<file path="src/rtl/tnn_pkg.sv">
// tnn_pkg: shared defaults, types and helpers for the TNN evaluation sequencer.
// Contents: default feature geometry, packed feature-vector type, sequencer
// FSM state enum, and a helper that maps a feature index to its bit offset.
package tnn_pkg;
   localparam int DEF_N_FEAT = 5;
   localparam int DEF_FEAT_W = 3;
   typedef logic [DEF_N_FEAT*DEF_FEAT_W-1:0] feat_vec_t;
   typedef enum logic [1:0] {IDLE, HOLD, EMIT} seq_state_t;
   function automatic int feat_lsb(input int i, input int w);
      return i * w;
   endfunction
endpackage

</file>
<file path="src/rtl/tnn_eval_sequencer_if.sv">
// tnn_eval_sequencer_if: sample-in and result-out handshake bundle.
// Sample channel: s_valid, s_ready, s_feat, s_last.
// Result channel: m_valid, m_ready, m_class, m_idx, m_last, m_pos_cnt.
// Modport slave is the sequencer side; master is the source/consumer side.
interface tnn_eval_sequencer_if import tnn_pkg::*; #(
   parameter int N_FEAT = DEF_N_FEAT,
   parameter int FEAT_W = DEF_FEAT_W,
   parameter int CNT_W  = 8
);
   logic                     s_valid, s_ready, s_last;
   logic [N_FEAT*FEAT_W-1:0] s_feat;
   logic                     m_valid, m_ready, m_class, m_last;
   logic [CNT_W-1:0]         m_idx, m_pos_cnt;
   modport slave (
      input  s_valid, s_feat, s_last, m_ready,
      output s_ready, m_valid, m_class, m_idx, m_last, m_pos_cnt
   );
   modport master (
      output s_valid, s_feat, s_last, m_ready,
      input  s_ready, m_valid, m_class, m_idx, m_last, m_pos_cnt
   );
endinterface

</file>
<file path="src/rtl/tnn_sat_counter.sv">
// tnn_sat_counter: saturating up-counter that adds a single bit when enabled.
// Ports: clk, rst (sync, active-high), clr (sync clear, beats en),
//        en (apply increment), inc (bit to add), q (count, sticks at all-ones).
module tnn_sat_counter #(
   parameter int W = 8
) (
   input  logic         clk,
   input  logic         rst,
   input  logic         clr,
   input  logic         en,
   input  logic         inc,
   output logic [W-1:0] q
);
   always_ff @(posedge clk) begin
      if (rst || clr) q <= '0;
      else if (en && !(&q)) q <= q + W'(inc);
   end
endmodule

</file>
<file path="src/rtl/tnn_eval_sequencer.sv">
// tnn_eval_sequencer: streams feature vectors through an external combinational
// classifier core, one sample in flight, returning class bit, batch index and
// running positive count per sample.
// Ports: clk, rst (sync, active-high); bus (sample/result handshakes);
//        core_in (registered drive to the core), core_out (core result).
module tnn_eval_sequencer import tnn_pkg::*; #(
   parameter int N_FEAT = DEF_N_FEAT,
   parameter int FEAT_W = DEF_FEAT_W,
   parameter int SETTLE = 1,
   parameter int CNT_W  = 8
) (
   input  logic                     clk,
   input  logic                     rst,
   tnn_eval_sequencer_if.slave      bus,
   output logic [N_FEAT*FEAT_W-1:0] core_in,
   input  logic                     core_out
);
   localparam int HW = (SETTLE > 0) ? $clog2(SETTLE + 1) : 1;
   seq_state_t    state, state_nxt;
   logic [HW-1:0] hold;
   logic          acc, cap, hs;
   assign acc = (state == IDLE) && bus.s_valid;
   assign cap = (state == HOLD) && (hold == '0);
   assign hs  = (state == EMIT) && bus.m_ready;
   always_ff @(posedge clk) begin
      if (rst) state <= IDLE;
      else state <= state_nxt;
   end
   always_comb begin
      state_nxt   = state;
      if (acc) state_nxt = HOLD;
      if (cap) state_nxt = EMIT;
      if (hs) state_nxt = IDLE;
      bus.s_ready = state == IDLE;
      bus.m_valid = state == EMIT;
   end
   always_ff @(posedge clk) begin
      if (rst) begin
         core_in     <= '0;
         hold        <= '0;
         bus.m_last  <= 1'b0;
         bus.m_class <= 1'b0;
      end else begin
         if (acc) begin
            core_in    <= bus.s_feat;
            bus.m_last <= bus.s_last;
            hold       <= HW'(SETTLE);
         end else if (state == HOLD && hold != '0) begin
            hold <= hold - HW'(1);
         end
         if (cap) bus.m_class <= core_out;
      end
   end
   // The index advances only when a non-last result is taken, so it already
   // reads as the current sample's position while EMIT holds.
   tnn_sat_counter #(.W(CNT_W)) u_idx (
      .clk (clk),
      .rst (rst),
      .clr (hs && bus.m_last),
      .en  (hs),
      .inc (1'b1),
      .q   (bus.m_idx)
   );
   // The positive count doubles as the running count: it absorbs core_out at
   // capture and is only zeroed when the batch's last result is taken.
   tnn_sat_counter #(.W(CNT_W)) u_pos (
      .clk (clk),
      .rst (rst),
      .clr (hs && bus.m_last),
      .en  (cap),
      .inc (core_out),
      .q   (bus.m_pos_cnt)
   );
endmodule
</file>
<file path="src/flat_wrapper.sv">
// flat-port wrapper written by rule: the top's interface ports become plain ports
module tnn_eval_sequencer_flat import tnn_pkg::*;
#(
   parameter int N_FEAT = DEF_N_FEAT,
   parameter int FEAT_W = DEF_FEAT_W,
   parameter int SETTLE = 1,
   parameter int CNT_W  = 8
)
  (clk, rst, core_in, core_out, bus_s_valid, bus_s_feat, bus_s_last, bus_m_ready, bus_s_ready, bus_m_valid, bus_m_class, bus_m_idx, bus_m_last, bus_m_pos_cnt);
  tnn_eval_sequencer_if #(.N_FEAT(N_FEAT), .FEAT_W(FEAT_W), .CNT_W(CNT_W)) bus_i ();
  input  logic clk;
  input  logic rst;
  output logic [N_FEAT*FEAT_W-1:0] core_in;
  input  logic core_out;
  input wire logic [$bits(bus_i.s_valid)-1:0] bus_s_valid;
  input wire logic [$bits(bus_i.s_feat)-1:0] bus_s_feat;
  input wire logic [$bits(bus_i.s_last)-1:0] bus_s_last;
  input wire logic [$bits(bus_i.m_ready)-1:0] bus_m_ready;
  output wire logic [$bits(bus_i.s_ready)-1:0] bus_s_ready;
  output wire logic [$bits(bus_i.m_valid)-1:0] bus_m_valid;
  output wire logic [$bits(bus_i.m_class)-1:0] bus_m_class;
  output wire logic [$bits(bus_i.m_idx)-1:0] bus_m_idx;
  output wire logic [$bits(bus_i.m_last)-1:0] bus_m_last;
  output wire logic [$bits(bus_i.m_pos_cnt)-1:0] bus_m_pos_cnt;
  assign bus_i.s_valid = bus_s_valid;
  assign bus_i.s_feat = bus_s_feat;
  assign bus_i.s_last = bus_s_last;
  assign bus_i.m_ready = bus_m_ready;
  assign bus_s_ready = bus_i.s_ready;
  assign bus_m_valid = bus_i.m_valid;
  assign bus_m_class = bus_i.m_class;
  assign bus_m_idx = bus_i.m_idx;
  assign bus_m_last = bus_i.m_last;
  assign bus_m_pos_cnt = bus_i.m_pos_cnt;
  tnn_eval_sequencer #(.N_FEAT(N_FEAT), .FEAT_W(FEAT_W), .SETTLE(SETTLE), .CNT_W(CNT_W)) u_core (.clk(clk), .rst(rst), .bus(bus_i), .core_in(core_in), .core_out(core_out));
endmodule
</file>
<file path="config.mk">
export PLATFORM = ihp-sg13g2
export DESIGN_NAME = tnn_eval_sequencer_flat
export DESIGN_NICKNAME = d
export VERILOG_FILES = /design/src/rtl/tnn_pkg.sv /design/src/rtl/tnn_eval_sequencer_if.sv /design/src/rtl/tnn_sat_counter.sv /design/src/rtl/tnn_eval_sequencer.sv /design/src/flat_wrapper.sv
export SDC_FILE = /design/constraint.sdc
export NUM_CORES = 1
export LEC_CHECK = 0
export BUFFER_PORTS_ARGS = -buffer_cell sg13g2_buf_2
export CAP_MARGIN = 5
export CELL_PAD_IN_SITES_DETAIL_PLACEMENT = 1
export CELL_PAD_IN_SITES_GLOBAL_PLACEMENT = 1
export CORE_UTILIZATION = 41
export DETAILED_ROUTE_END_ITERATION = 8
export PLACE_DENSITY_LB_ADDON = 0.1
export SYNTH_ARGS = -nofsm -noshare
export SYNTH_HDL_FRONTEND = slang
export SYNTH_SLANG_ARGS = --single-unit
</file>
<file path="constraint.sdc">
create_clock -name clk -period 1.6 [get_ports clk]
set_clock_uncertainty 0.15 [all_clocks]
set_input_delay 0.16 -clock clk [delete_from_list [all_inputs] [get_ports clk]]
set_output_delay 0.16 -clock clk [all_outputs]
set_load 0.01 [all_outputs]
</file>
==> results.ini, run 1 <==
[layout]
final_nets = 340
mostFrequentLayoutCell = buf_2
instances_no_fill = 321
layout-drive-gt1-share_pct = 22.1
fin_area_sq_um = 4450
syn2layout_area_growth_pct = 39.7
antennaDiodeCount = 0
mostFrequentLayoutCells = 56 x buf_2, 38 x nand2_1, 36 x dfrbpq_1, 36 x tiehi, 29 x a21oi_1

[placed_design]
gp_congestion = 0.512
placed_area_sq_um = 3940
dp_hpwl_microns = 4960
placed_cells = 286
portBuffers = 55

[clock_network]
cts_buffer_depth = 2
cts_made_buffers = 9
cts_tree = done
ctsRootBufferMaster = buf_4
clock-sinks = 36
clock_latency_ns = 0.23
h-tree-depth = 3
clk_pin_slew_worst_paths_ns = 0.04

[floorplan]
die_area_sq_um = 15200
dieHeight_microns = 123
start_util_pct = 43.6
die_x_microns = 123
tap_cells = 0
core_sq_um = 7300
io_pins = 56
rows = 22

[global_route]
grt_start_max_net_pins = 9
antenna_found_initial = 0
grt.overflow.total = 0
track_usage_pct = 6.42
grt_pass1_wl_microns = 10900
grt_pass1_vias = 1743

[routing]
viasPerCell = 4.97
avgRoutedWirePerCell_microns = 21.3
ant_nets = 0
drc = 0
wirelength_microns = 6830
drt_first_pass_iters = 4
initialDrtViolationCount = 57
vias = 1594

[power]
p_comb_share_pct = 9.6
clkPwrFrac_pct = 22.7
power.net_switching_mw = 0.321
sw_frac_of_total_pct = 17.0
power_density_nw_per_um2 = 425
seqPwrFrac_pct = 67.7
p_leak_nw = 168
intPower_mw = 1.57
ir_worst_vdd_mv = 3.88

[setup_path]
start_kind = flop
worst_setup_path_end_kind = flop
crit_fanout = 8
r2r-end = u_core.core_in[9]
cpPeakStageDelay_ns = 0.37
worst_ep_required_time_ns = 1.56
rr_worst_depth = 6
ff2ff_setup_slack_ns = 0.09
cp_data_arrival_time_ns = 1.47
cp_cell_sequence = nor2b_1 > nor2b_2 > buf_1 > nand2_1 > a21oi_1 > dlygate4sd3_1
cp_slowest_cell = dlygate4sd3_1
setup.worst_path.class = reg -> reg
r2r-start = u_core.state[1]

[timing]
fanout_violations = 0
finalSetupViolCount = 0
tightest_slew_ns = 0.344
slew_headroom_pct = 86.3
post-route-min-period_ns = 1.51
fin_crit_sh_pct = 94.6
clock.fmax_ghz = 0.661
slew_violations = 0
hold_viol_final = 0

[synthesis]
avgSynthCellArea_sq_um = 16.6
synth_seq_area_share_pct = 55.4
ys_ff_latch = 36
syn-cell-area_sq_um = 3180
synth_warnings = 1
syn_inst = 192
synth_cell_types = 27

[outcome]
outcome = finished clean

[worst_hold_path]
hold_depth = 4
hp-start = bus_m_ready
min_path_type = in -> reg
hold-path-endpoint = u_core.state[1]

[run]
drv_cap = 0

==> critical path: cells and delay by family, from the launching register on <==
kind	cells	cell delay (ns)
flops	1	0.24
simple gates	3	0.43
buf+inv	2	0.52
compound gates	1	0.07
==> routing by layer <==
| layer | wire, microns | up-vias | share of wire (%) | GRT usage (%) |
|---|---|---|---|---|
| Metal2 | 3990 | 692 | 58 | 17.3 |
| Metal3 | 2750 | 8 | 40 | 9.42 |
| Metal5 | 0 | - | 0 | 0 |
| Metal4 | 82 | 0 | 1.2 | 0 |
| Metal1 | - | 894 | - | - |
==> timing repair <==
| item | CTS | global route |
|---|---|---|
| gates resized for setup | 0 | 2 |
| setup endpoints to repair | 0 | 4 |
| hold buffers | 20 | 0 |
| setup buffers | 0 | 2 |
| endpoints found under the hold margin | 16 | 0 |
==> Yosys cell counts <==
cell	count	area [sq um]
o21ai_1	8	72.6
inv_1	12	65.3
nand2_1	38	276
buf_1	5	36.3
tiehi	1	7.26
nor4_2	2	43.5
and2_2	1	10.9
buf_8	1	23.6
nand2b_1	3	27.2
nand4_1	4	43.5
and4_1	4	58.1
xnor2_1	1	14.5
and2_1	2	18.1
nor3_1	7	63.5
nor2_1	15	109
nor2b_1	5	45.4
nor2_2	1	10.9
mux2_1	5	90.7
nand3b_1	2	25.4
nor2b_2	1	12.7
a21o_1	1	12.7
buf_2	2	18.1
a22oi_1	1	10.8
nand3_1	1	9.07
or3_1	4	50.8
a21oi_1	29	263
dfrbpq_1	36	1760
==> registers in the layout, indices dropped and copies added, names as in the netlist <==
signal              count
u_core.u_pos.q          8
u_core.state            2
u_core.core_in         15
u_core.bus.m_last       1
u_core.u_idx.q          8
u_core.hold             1
u_core.bus.m_class      1
==> power by group through the flow <==
stage	clock [mW]	combinational [mW]	sequential (mW)
finish	0.428	0.181	1.28
global route	0.487	0.202	1.28
CTS	0.449	0.175	1.28
detailed placement	0	0.144	1.29
global placement	0	0.143	1.29
floorplan	0	0.0766	1.30
==> worst max path at each step <==
| stage | start | to | slack [ns] | cells past startpoint |
|---|---|---|---|---|
| 3_3_place_gp | u_core.state[1] | u_core.u_pos.q[4] | 0.33 | 5 |
| 4_1_cts | u_core.state[1] | u_core.core_in[9] | 0.06 | 6 |
| 5_1_grt | u_core.state[1] | u_core.core_in[14] | -0.006 | 6 |
| 2_1_floorplan | u_core.state[0] | u_core.u_pos.q[4] | 0.42 | 5 |
| 6_report | u_core.state[1] | u_core.core_in[9] | 0.09 | 6 |
| 3_5_place_dp | u_core.state[1] | u_core.u_pos.q[5] | 0.29 | 5 |
==> logic make-up after synthesis <==
group                  after synthesis  share of synthesized area, %
XOR/XNOR                             1                         0.456
flip-flops                          36                          55.4
multiplexers                         5                          2.85
other                                1                         0.228
AO/OA/AOI/OAI                       39                          11.3
buffers and inverters               20                          4.50
AND/OR/NAND/NOR                     90                          25.3
==> area by class of cell <==
type / count / area, sq um
multi-input cells: 135 / 1270
repair buffers: 89 / 929
flip-flops and latches: 36 / 1760
clock inverters: 4 / 21.8
inverters: 12 / 65.3
tie cells: 36 / 261
clock buffers: 9 / 131
fillers: 504 / 2860
==> through the flow <==
stage / utilization (%) / worst slack, ns / hold WS (ns) / setup TNS (ns) / power, mW
floorplan: - / 0.422 / 0.116 / 0 / 1.37
global placement: 54.0 / 0.333 / 0.135 / 0 / 1.43
detailed placement: 54.0 / 0.286 / 0.142 / 0 / 1.44
CTS: 60.6 / 0.0598 / 0.0356 / 0 / 1.90
global route: 60.9 / -0.00605 / 0.0643 / -0.0122 / 1.97
finish: 60.9 / 0.0869 / 0.0427 / 0 / 1.89
(Power assumes the default switching activity.)
==> run 2: changes to the inputs <==
--- a/config.mk
+++ b/config.mk
@@ -5,13 +5,14 @@
 export SDC_FILE = /design/constraint.sdc
 export NUM_CORES = 1
 export LEC_CHECK = 0
-export BUFFER_PORTS_ARGS = -buffer_cell sg13g2_buf_2
 export CAP_MARGIN = 5
 export CELL_PAD_IN_SITES_DETAIL_PLACEMENT = 1
 export CELL_PAD_IN_SITES_GLOBAL_PLACEMENT = 1
-export CORE_UTILIZATION = 41
+export CORE_UTILIZATION = 49
 export DETAILED_ROUTE_END_ITERATION = 8
+export DONT_BUFFER_PORTS = 1
 export PLACE_DENSITY_LB_ADDON = 0.1
 export SYNTH_ARGS = -nofsm -noshare
 export SYNTH_HDL_FRONTEND = slang
+export SYNTH_HIERARCHICAL = 1
 export SYNTH_SLANG_ARGS = --single-unit
==> run 2 against run 1 <==
Synthesized cell count decreased by 3.1%. Non-clock buffer count decreased by 59. Maximum frequency grew 8.6%. Synthesized area rose by 7.0%. Critical path depth fell by 1. Register-to-register slack better by 0.12 ns. First-iteration DRC count increased by 30%. Cell count fell by 20%. Worst setup slack gained 0.12 ns. Sequential power about the same. Sequential share of layout area grew 3.2 points. Worst hold slack lost 0.025 ns.
==> results.ini, run 2 <==
[synthesis]
synth_largest_area_cell = dfrbpq_1
syn-cell-area_sq_um = 3410
yosysMostFrequentCell = nor2b_1
synth_common_cells = 37 x nor2b_1, 36 x dfrbpq_1, 16 x a21oi_1
synth_area_leaders = dfrbpq_1 52%, nor2b_1 9.9%, mux2_1 6.9%, a21oi_1 4.3%, mux2_2 3.5%
synth_warnings = 6
synth_cell_types = 27
synth_seq_area_share_pct = 51.8
syn_inst = 186
synth_top_area_share_pct = 51.8
ys_ff_latch = 36
avgSynthCellArea_sq_um = 18.3
ys.flop_type = dfrbpq_1

[routing]
viasPerCell = 5.71
vias = 1473
wl_metal2_microns = 3960
dr_wl_metal3_microns = 2640
drt_first_pass_iters = 4
drc = 0
wl_metal4_microns = 29
avgRoutedWirePerCell_microns = 25.7
initialDrtViolationCount = 74
wirelength_microns = 6640
ant_nets = 0

[run]
drv_cap = 0

[timing]
fin_crit_sh_pct = 87.1
clock.fmax_ghz = 0.717
finalSetupViolCount = 0
fanout_violations = 0
setup_tns_ns = 0
post-route-min-period_ns = 1.39
hold_viol_final = 0
rsz0062_at_grt = false
slew_violations = 0
tightest_slew_ns = 0.228
slew_headroom_pct = 90.9

[layout]
final_nets = 277
nFillCells = 425
largest_register_ffs = 15
mostFrequentLayoutCell = tiehi
antennaDiodeCount = 0
top_register = u_core/core_in
reg_top3 = u_core/core_in (15), u_core/u_idx/q (8), u_core/u_pos/q (8)
syn2layout_area_growth_pct = 20.7
fin_area_sq_um = 4110
mostFrequentLayoutCells = 40 x tiehi, 37 x nor2b_1, 36 x dfrbpq_1
layout-drive-gt1-share_pct = 8.91

[clock_network]
clock_latency_ns = 0.22
cts_made_buffers = 9
ctsRootBufferMaster = buf_4
cts_hold_buf = 19
cts.repair.resized = 0
cts_tree = done
h-tree-depth = 3
clk_pin_slew_worst_paths_ns = 0.04
cts_buffer_depth = 2
clock-sinks = 36
cts_setup_buffers = 0

[floorplan]
die_x_microns = 118
core_sq_um = 6590
tap_cells = 0
rows = 21
io_pins = 56
die_area_sq_um = 14000
start_util_pct = 51.7
dieHeight_microns = 118

[setup_path]
start_kind = flop
worst_setup_path_end_kind = flop
worst_ep_required_time_ns = 1.54
crit_fanout = 6
setup.worst_path.class = reg -> reg
cp_data_arrival_time_ns = 1.33

[outcome]
outcome = finished clean

[placed_design]
portBuffers = 0
dp_hpwl_microns = 4770
gp_congestion = 0.522
placed_area_sq_um = 3590

[power]
ir_worst_vdd_mv = 2.93
power_density_nw_per_um2 = 460
total_power_mw = 1.89
p_leak_nw = 149

[global_route]
grt.overflow.total = 0
grt_pass1_wl_microns = 10200
grt_start_max_net_pins = 38
antenna_found_initial = 0
track_usage_pct = 6.76
grt_pass1_vias = 1532

[worst_hold_path]
min_path_type = in -> reg

-- run 2: changes by cell type in the layout (fill, tap and decap cells not counted), moves of 6 or more --
cell and delta:
buf_2 -56, nand2_1 -36, nor2b_1 +32, a21oi_1 -13, mux2_1 +8, inv_1 -7, nand3_1 +7, nor2_1 -7
mux2_2 +6
-- run 2: cell families after synthesis --
logic type      after synthesis  share of synthesized area (%)
compound gates               23                           6.50
other cells                   3                          0.639
buf+inv                      13                           4.21
simple gates                 92                           26.4
mux                          19                           10.4
flops                        36                           51.8
-- run 2: area by class of cell --
cell class                      count  area, sq um  area share, %
Inverter                            5         27.2          0.662
Multi-Input combinational cell    134         1480           35.9
Clock buffer                        9          131           3.18
Tie cell                           40          290           7.06
Clock inverter                      4         21.8          0.530
Sequential cell                    36         1760           42.9
Timing Repair Buffer               30          399           9.71
-- run 2: worst paths after layout --
check | start | endpoint | slack, ns | depth (start not counted)
worst max-delay path | u_core/state[0] | u_core/u_pos/q[4] | 0.21 | 5
worst min-delay path | core_out | u_core/u_pos/q[4] | 0.02 | 3
worst max register to register | u_core/state[0] | u_core/u_pos/q[4] | 0.21 | 5
worst min register to register | u_core/hold | u_core/hold | 0.19 | 2
-- run 2: worst max-delay path, stage by stage (launching register included) --
cell,delay [ns]
dfrbpq_1,0.24
nor2b_1,0.15
nor2b_1,0.20
and4_2,0.27
nand3_1,0.10
a221oi_1,0.15
-- run 2: power breakdown --
| group | internal, mW | switching, mW | total (mW) |
|---|---|---|---|
| Clock | 0.213 | 0.212 | 0.425 |
| Sequential | 1.27 | 0.0303 | 1.30 |
| Combinational | 0.0988 | 0.0650 | 0.164 |
| Total | 1.58 | 0.307 | 1.89 |
-- run 2: stage by stage --
| stage | hold slack [ns] | utilization, % | worst slack, ns | std cells |
|---|---|---|---|---|
| 2_1_floorplan | 0.133 | - | 0.295 | 223 |
| 3_3_place_gp | 0.0946 | 54.4 | 0.279 | 219 |
| 3_5_place_dp | 0.0995 | 54.4 | 0.218 | 219 |
| 4_1_cts | 0.00202 | 61.4 | 0.0394 | 251 |
| 5_1_grt | 0.00364 | 62.3 | 0.0951 | 258 |
| 6_report | 0.0178 | 62.3 | 0.206 | 258 |
-- run 2: metal layers --
metal | GRT usage (%) | share of wire (%) | vias up
Metal5 | 0 | 0.060 | -
Metal1 | - | - | 782
Metal3 | 9.42 | 40 | 13
Metal4 | 0 | 0.44 | 2
Metal2 | 18.8 | 60 | 676
==> run 3: changes to the inputs <==
==> constraint.sdc (replaced) <==
create_clock -name clk -period 1.6 [get_ports clk]
set_clock_uncertainty 0.15 [all_clocks]
set_input_delay 0.32 -clock clk [delete_from_list [all_inputs] [get_ports clk]]
set_output_delay 0.32 -clock clk [all_outputs]
set_load 0.01 [all_outputs]
==> run 3 against run 2 <==
Sequential cell count stayed put. First-iteration DRC count decreased by 6.8%. Routed wire length down 5.6%. Largest cell class unchanged. Sequential share of layout area grew 4.2 points. Critical endpoint unchanged. Critical path type unchanged. Combinational power fell by 26%. Cell count fell by 10%.
==> results.ini, run 3 (synthesis results as in run 2) <==
[timing]
rsz0062_at_grt = false
fin_crit_sh_pct = 90.9
hold_ws_ns = 0.00723
setup_ws_ns = 0.146
tightest_slew_ns = 0.231
setup_tns_ns = 0
finalSetupViolCount = 0
slew_headroom_pct = 90.8
hold_viol_final = 0
slew_violations = 0
post-route-min-period_ns = 1.45
fanout_violations = 0
clock.fmax_ghz = 0.688

[routing]
drt_first_pass_iters = 4
drc = 0
initialDrtViolationCount = 69
avgRoutedWirePerCell_microns = 27.0
ant_nets = 0
vias = 1361
wirelength_microns = 6270
viasPerCell = 5.87

[setup_path]
cpPeakStageDelay_ns = 0.27
start_kind = flop
cp_slowest_cell = and4_2
critical_path.most_common_cell = nor2b_1
worst_ep_required_time_ns = 1.53
crit_fanout = 6
cp_cell_sequence = nor2b_1 > nor2b_1 > and4_2 > nand3_1 > a221oi_1
cp_data_arrival_time_ns = 1.38
worst_setup_path_end_kind = flop
setup.worst_path.class = reg -> reg

[layout]
final_nets = 251
instances_no_fill = 232
reg_top3 = u_core/core_in (15), u_core/u_idx/q (8), u_core/u_pos/q (8)
nFillCells = 455
mostFrequentLayoutCells = 40 x tiehi, 37 x nor2b_1, 36 x dfrbpq_1
fin_area_sq_um = 3740
antennaDiodeCount = 0
largest_register_ffs = 15
top_register = u_core/core_in
mostFrequentLayoutCell = tiehi
layout-drive-gt1-share_pct = 9.91
syn2layout_area_growth_pct = 9.80

[floorplan]
rows = 21
tap_cells = 0
core_sq_um = 6590
dieHeight_microns = 118
start_util_pct = 51.7
die_area_sq_um = 14000
die_x_microns = 118
io_pins = 56

[clock_network]
h-tree-depth = 3
clk_pin_slew_worst_paths_ns = 0.04
cts_made_buffers = 9
clock_latency_ns = 0.23
cts_buffer_depth = 2
cts_hold_buf = 0
clock-sinks = 36
cts_tree = done
cts_setup_buffers = 0
cts.repair.resized = 0
ctsRootBufferMaster = buf_4

[placed_design]
gp_congestion = 0.522
pre_cts_ws_ns = 0.161
portBuffers = 0
placed_area_sq_um = 3590
placed_cells = 219
dp_hpwl_microns = 4830

[power]
ir_worst_vdd_mv = 7.36
power_density_nw_per_um2 = 495
p_leak_nw = 165

[global_route]
grt_pass1_vias = 1386
track_usage_pct = 6.40
antenna_found_initial = 0
grt.overflow.total = 0
grt_pass1_wl_microns = 9630
grt_start_max_net_pins = 42

[outcome]
outcome = finished clean

[worst_hold_path]
min_path_type = in -> reg

[run]
drv_cap = 0

==> run 3: final cells by class <==
cell class | instances | area (sq um) | area share, %
multi-input cells | 134 | 1480 | 39.5
clock buffers | 9 | 131 | 3.49
inverters | 5 | 27.2 | 0.728
tie cells | 40 | 290 | 7.76
repair buffers | 4 | 29.0 | 0.776
clock inverters | 4 | 21.8 | 0.582
flip-flops and latches | 36 | 1760 | 47.2
==> run 3: path summary, 6_finish.rpt <==
check,start,end,cells past startpoint,slack (ns)
setup / recovery,u_core/state[0],u_core/u_pos/q[4],5,0.15
hold / removal,rst,u_core/state[1],1,0.007
setup reg to reg,u_core/state[0],u_core/u_pos/q[4],5,0.15
hold reg to reg,u_core/hold,u_core/hold,2,0.19
==> run 3: metal layers <==
metal   global-route usage, %  wire length [microns]  vias up
Metal2                   18.0                   3720      629
Metal1                      -                      -      728
Metal4                      0                     18        0
Metal3                   8.81                   2520        4
Metal5                      0                      0        -
==> run 3: per-stage QoR <==
step,power (mW),util [%]
global route,1.92,56.7
global placement,1.43,54.4
finish,1.85,56.7
detailed placement,1.44,54.4
CTS,1.86,56.7
floorplan,1.43,-
==> run 3: report_power, final <==
| part | switching, mW | internal (mW) |
|---|---|---|
| registers | 0.0296 | 1.27 |
| clock network | 0.215 | 0.213 |
| logic | 0.0514 | 0.0699 |
==> run 3: critical path: cells and delay by family (launching register included) <==
family | cells | cell delay, ns
flops | 1 | 0.24
compound gates | 1 | 0.19
simple gates | 4 | 0.73
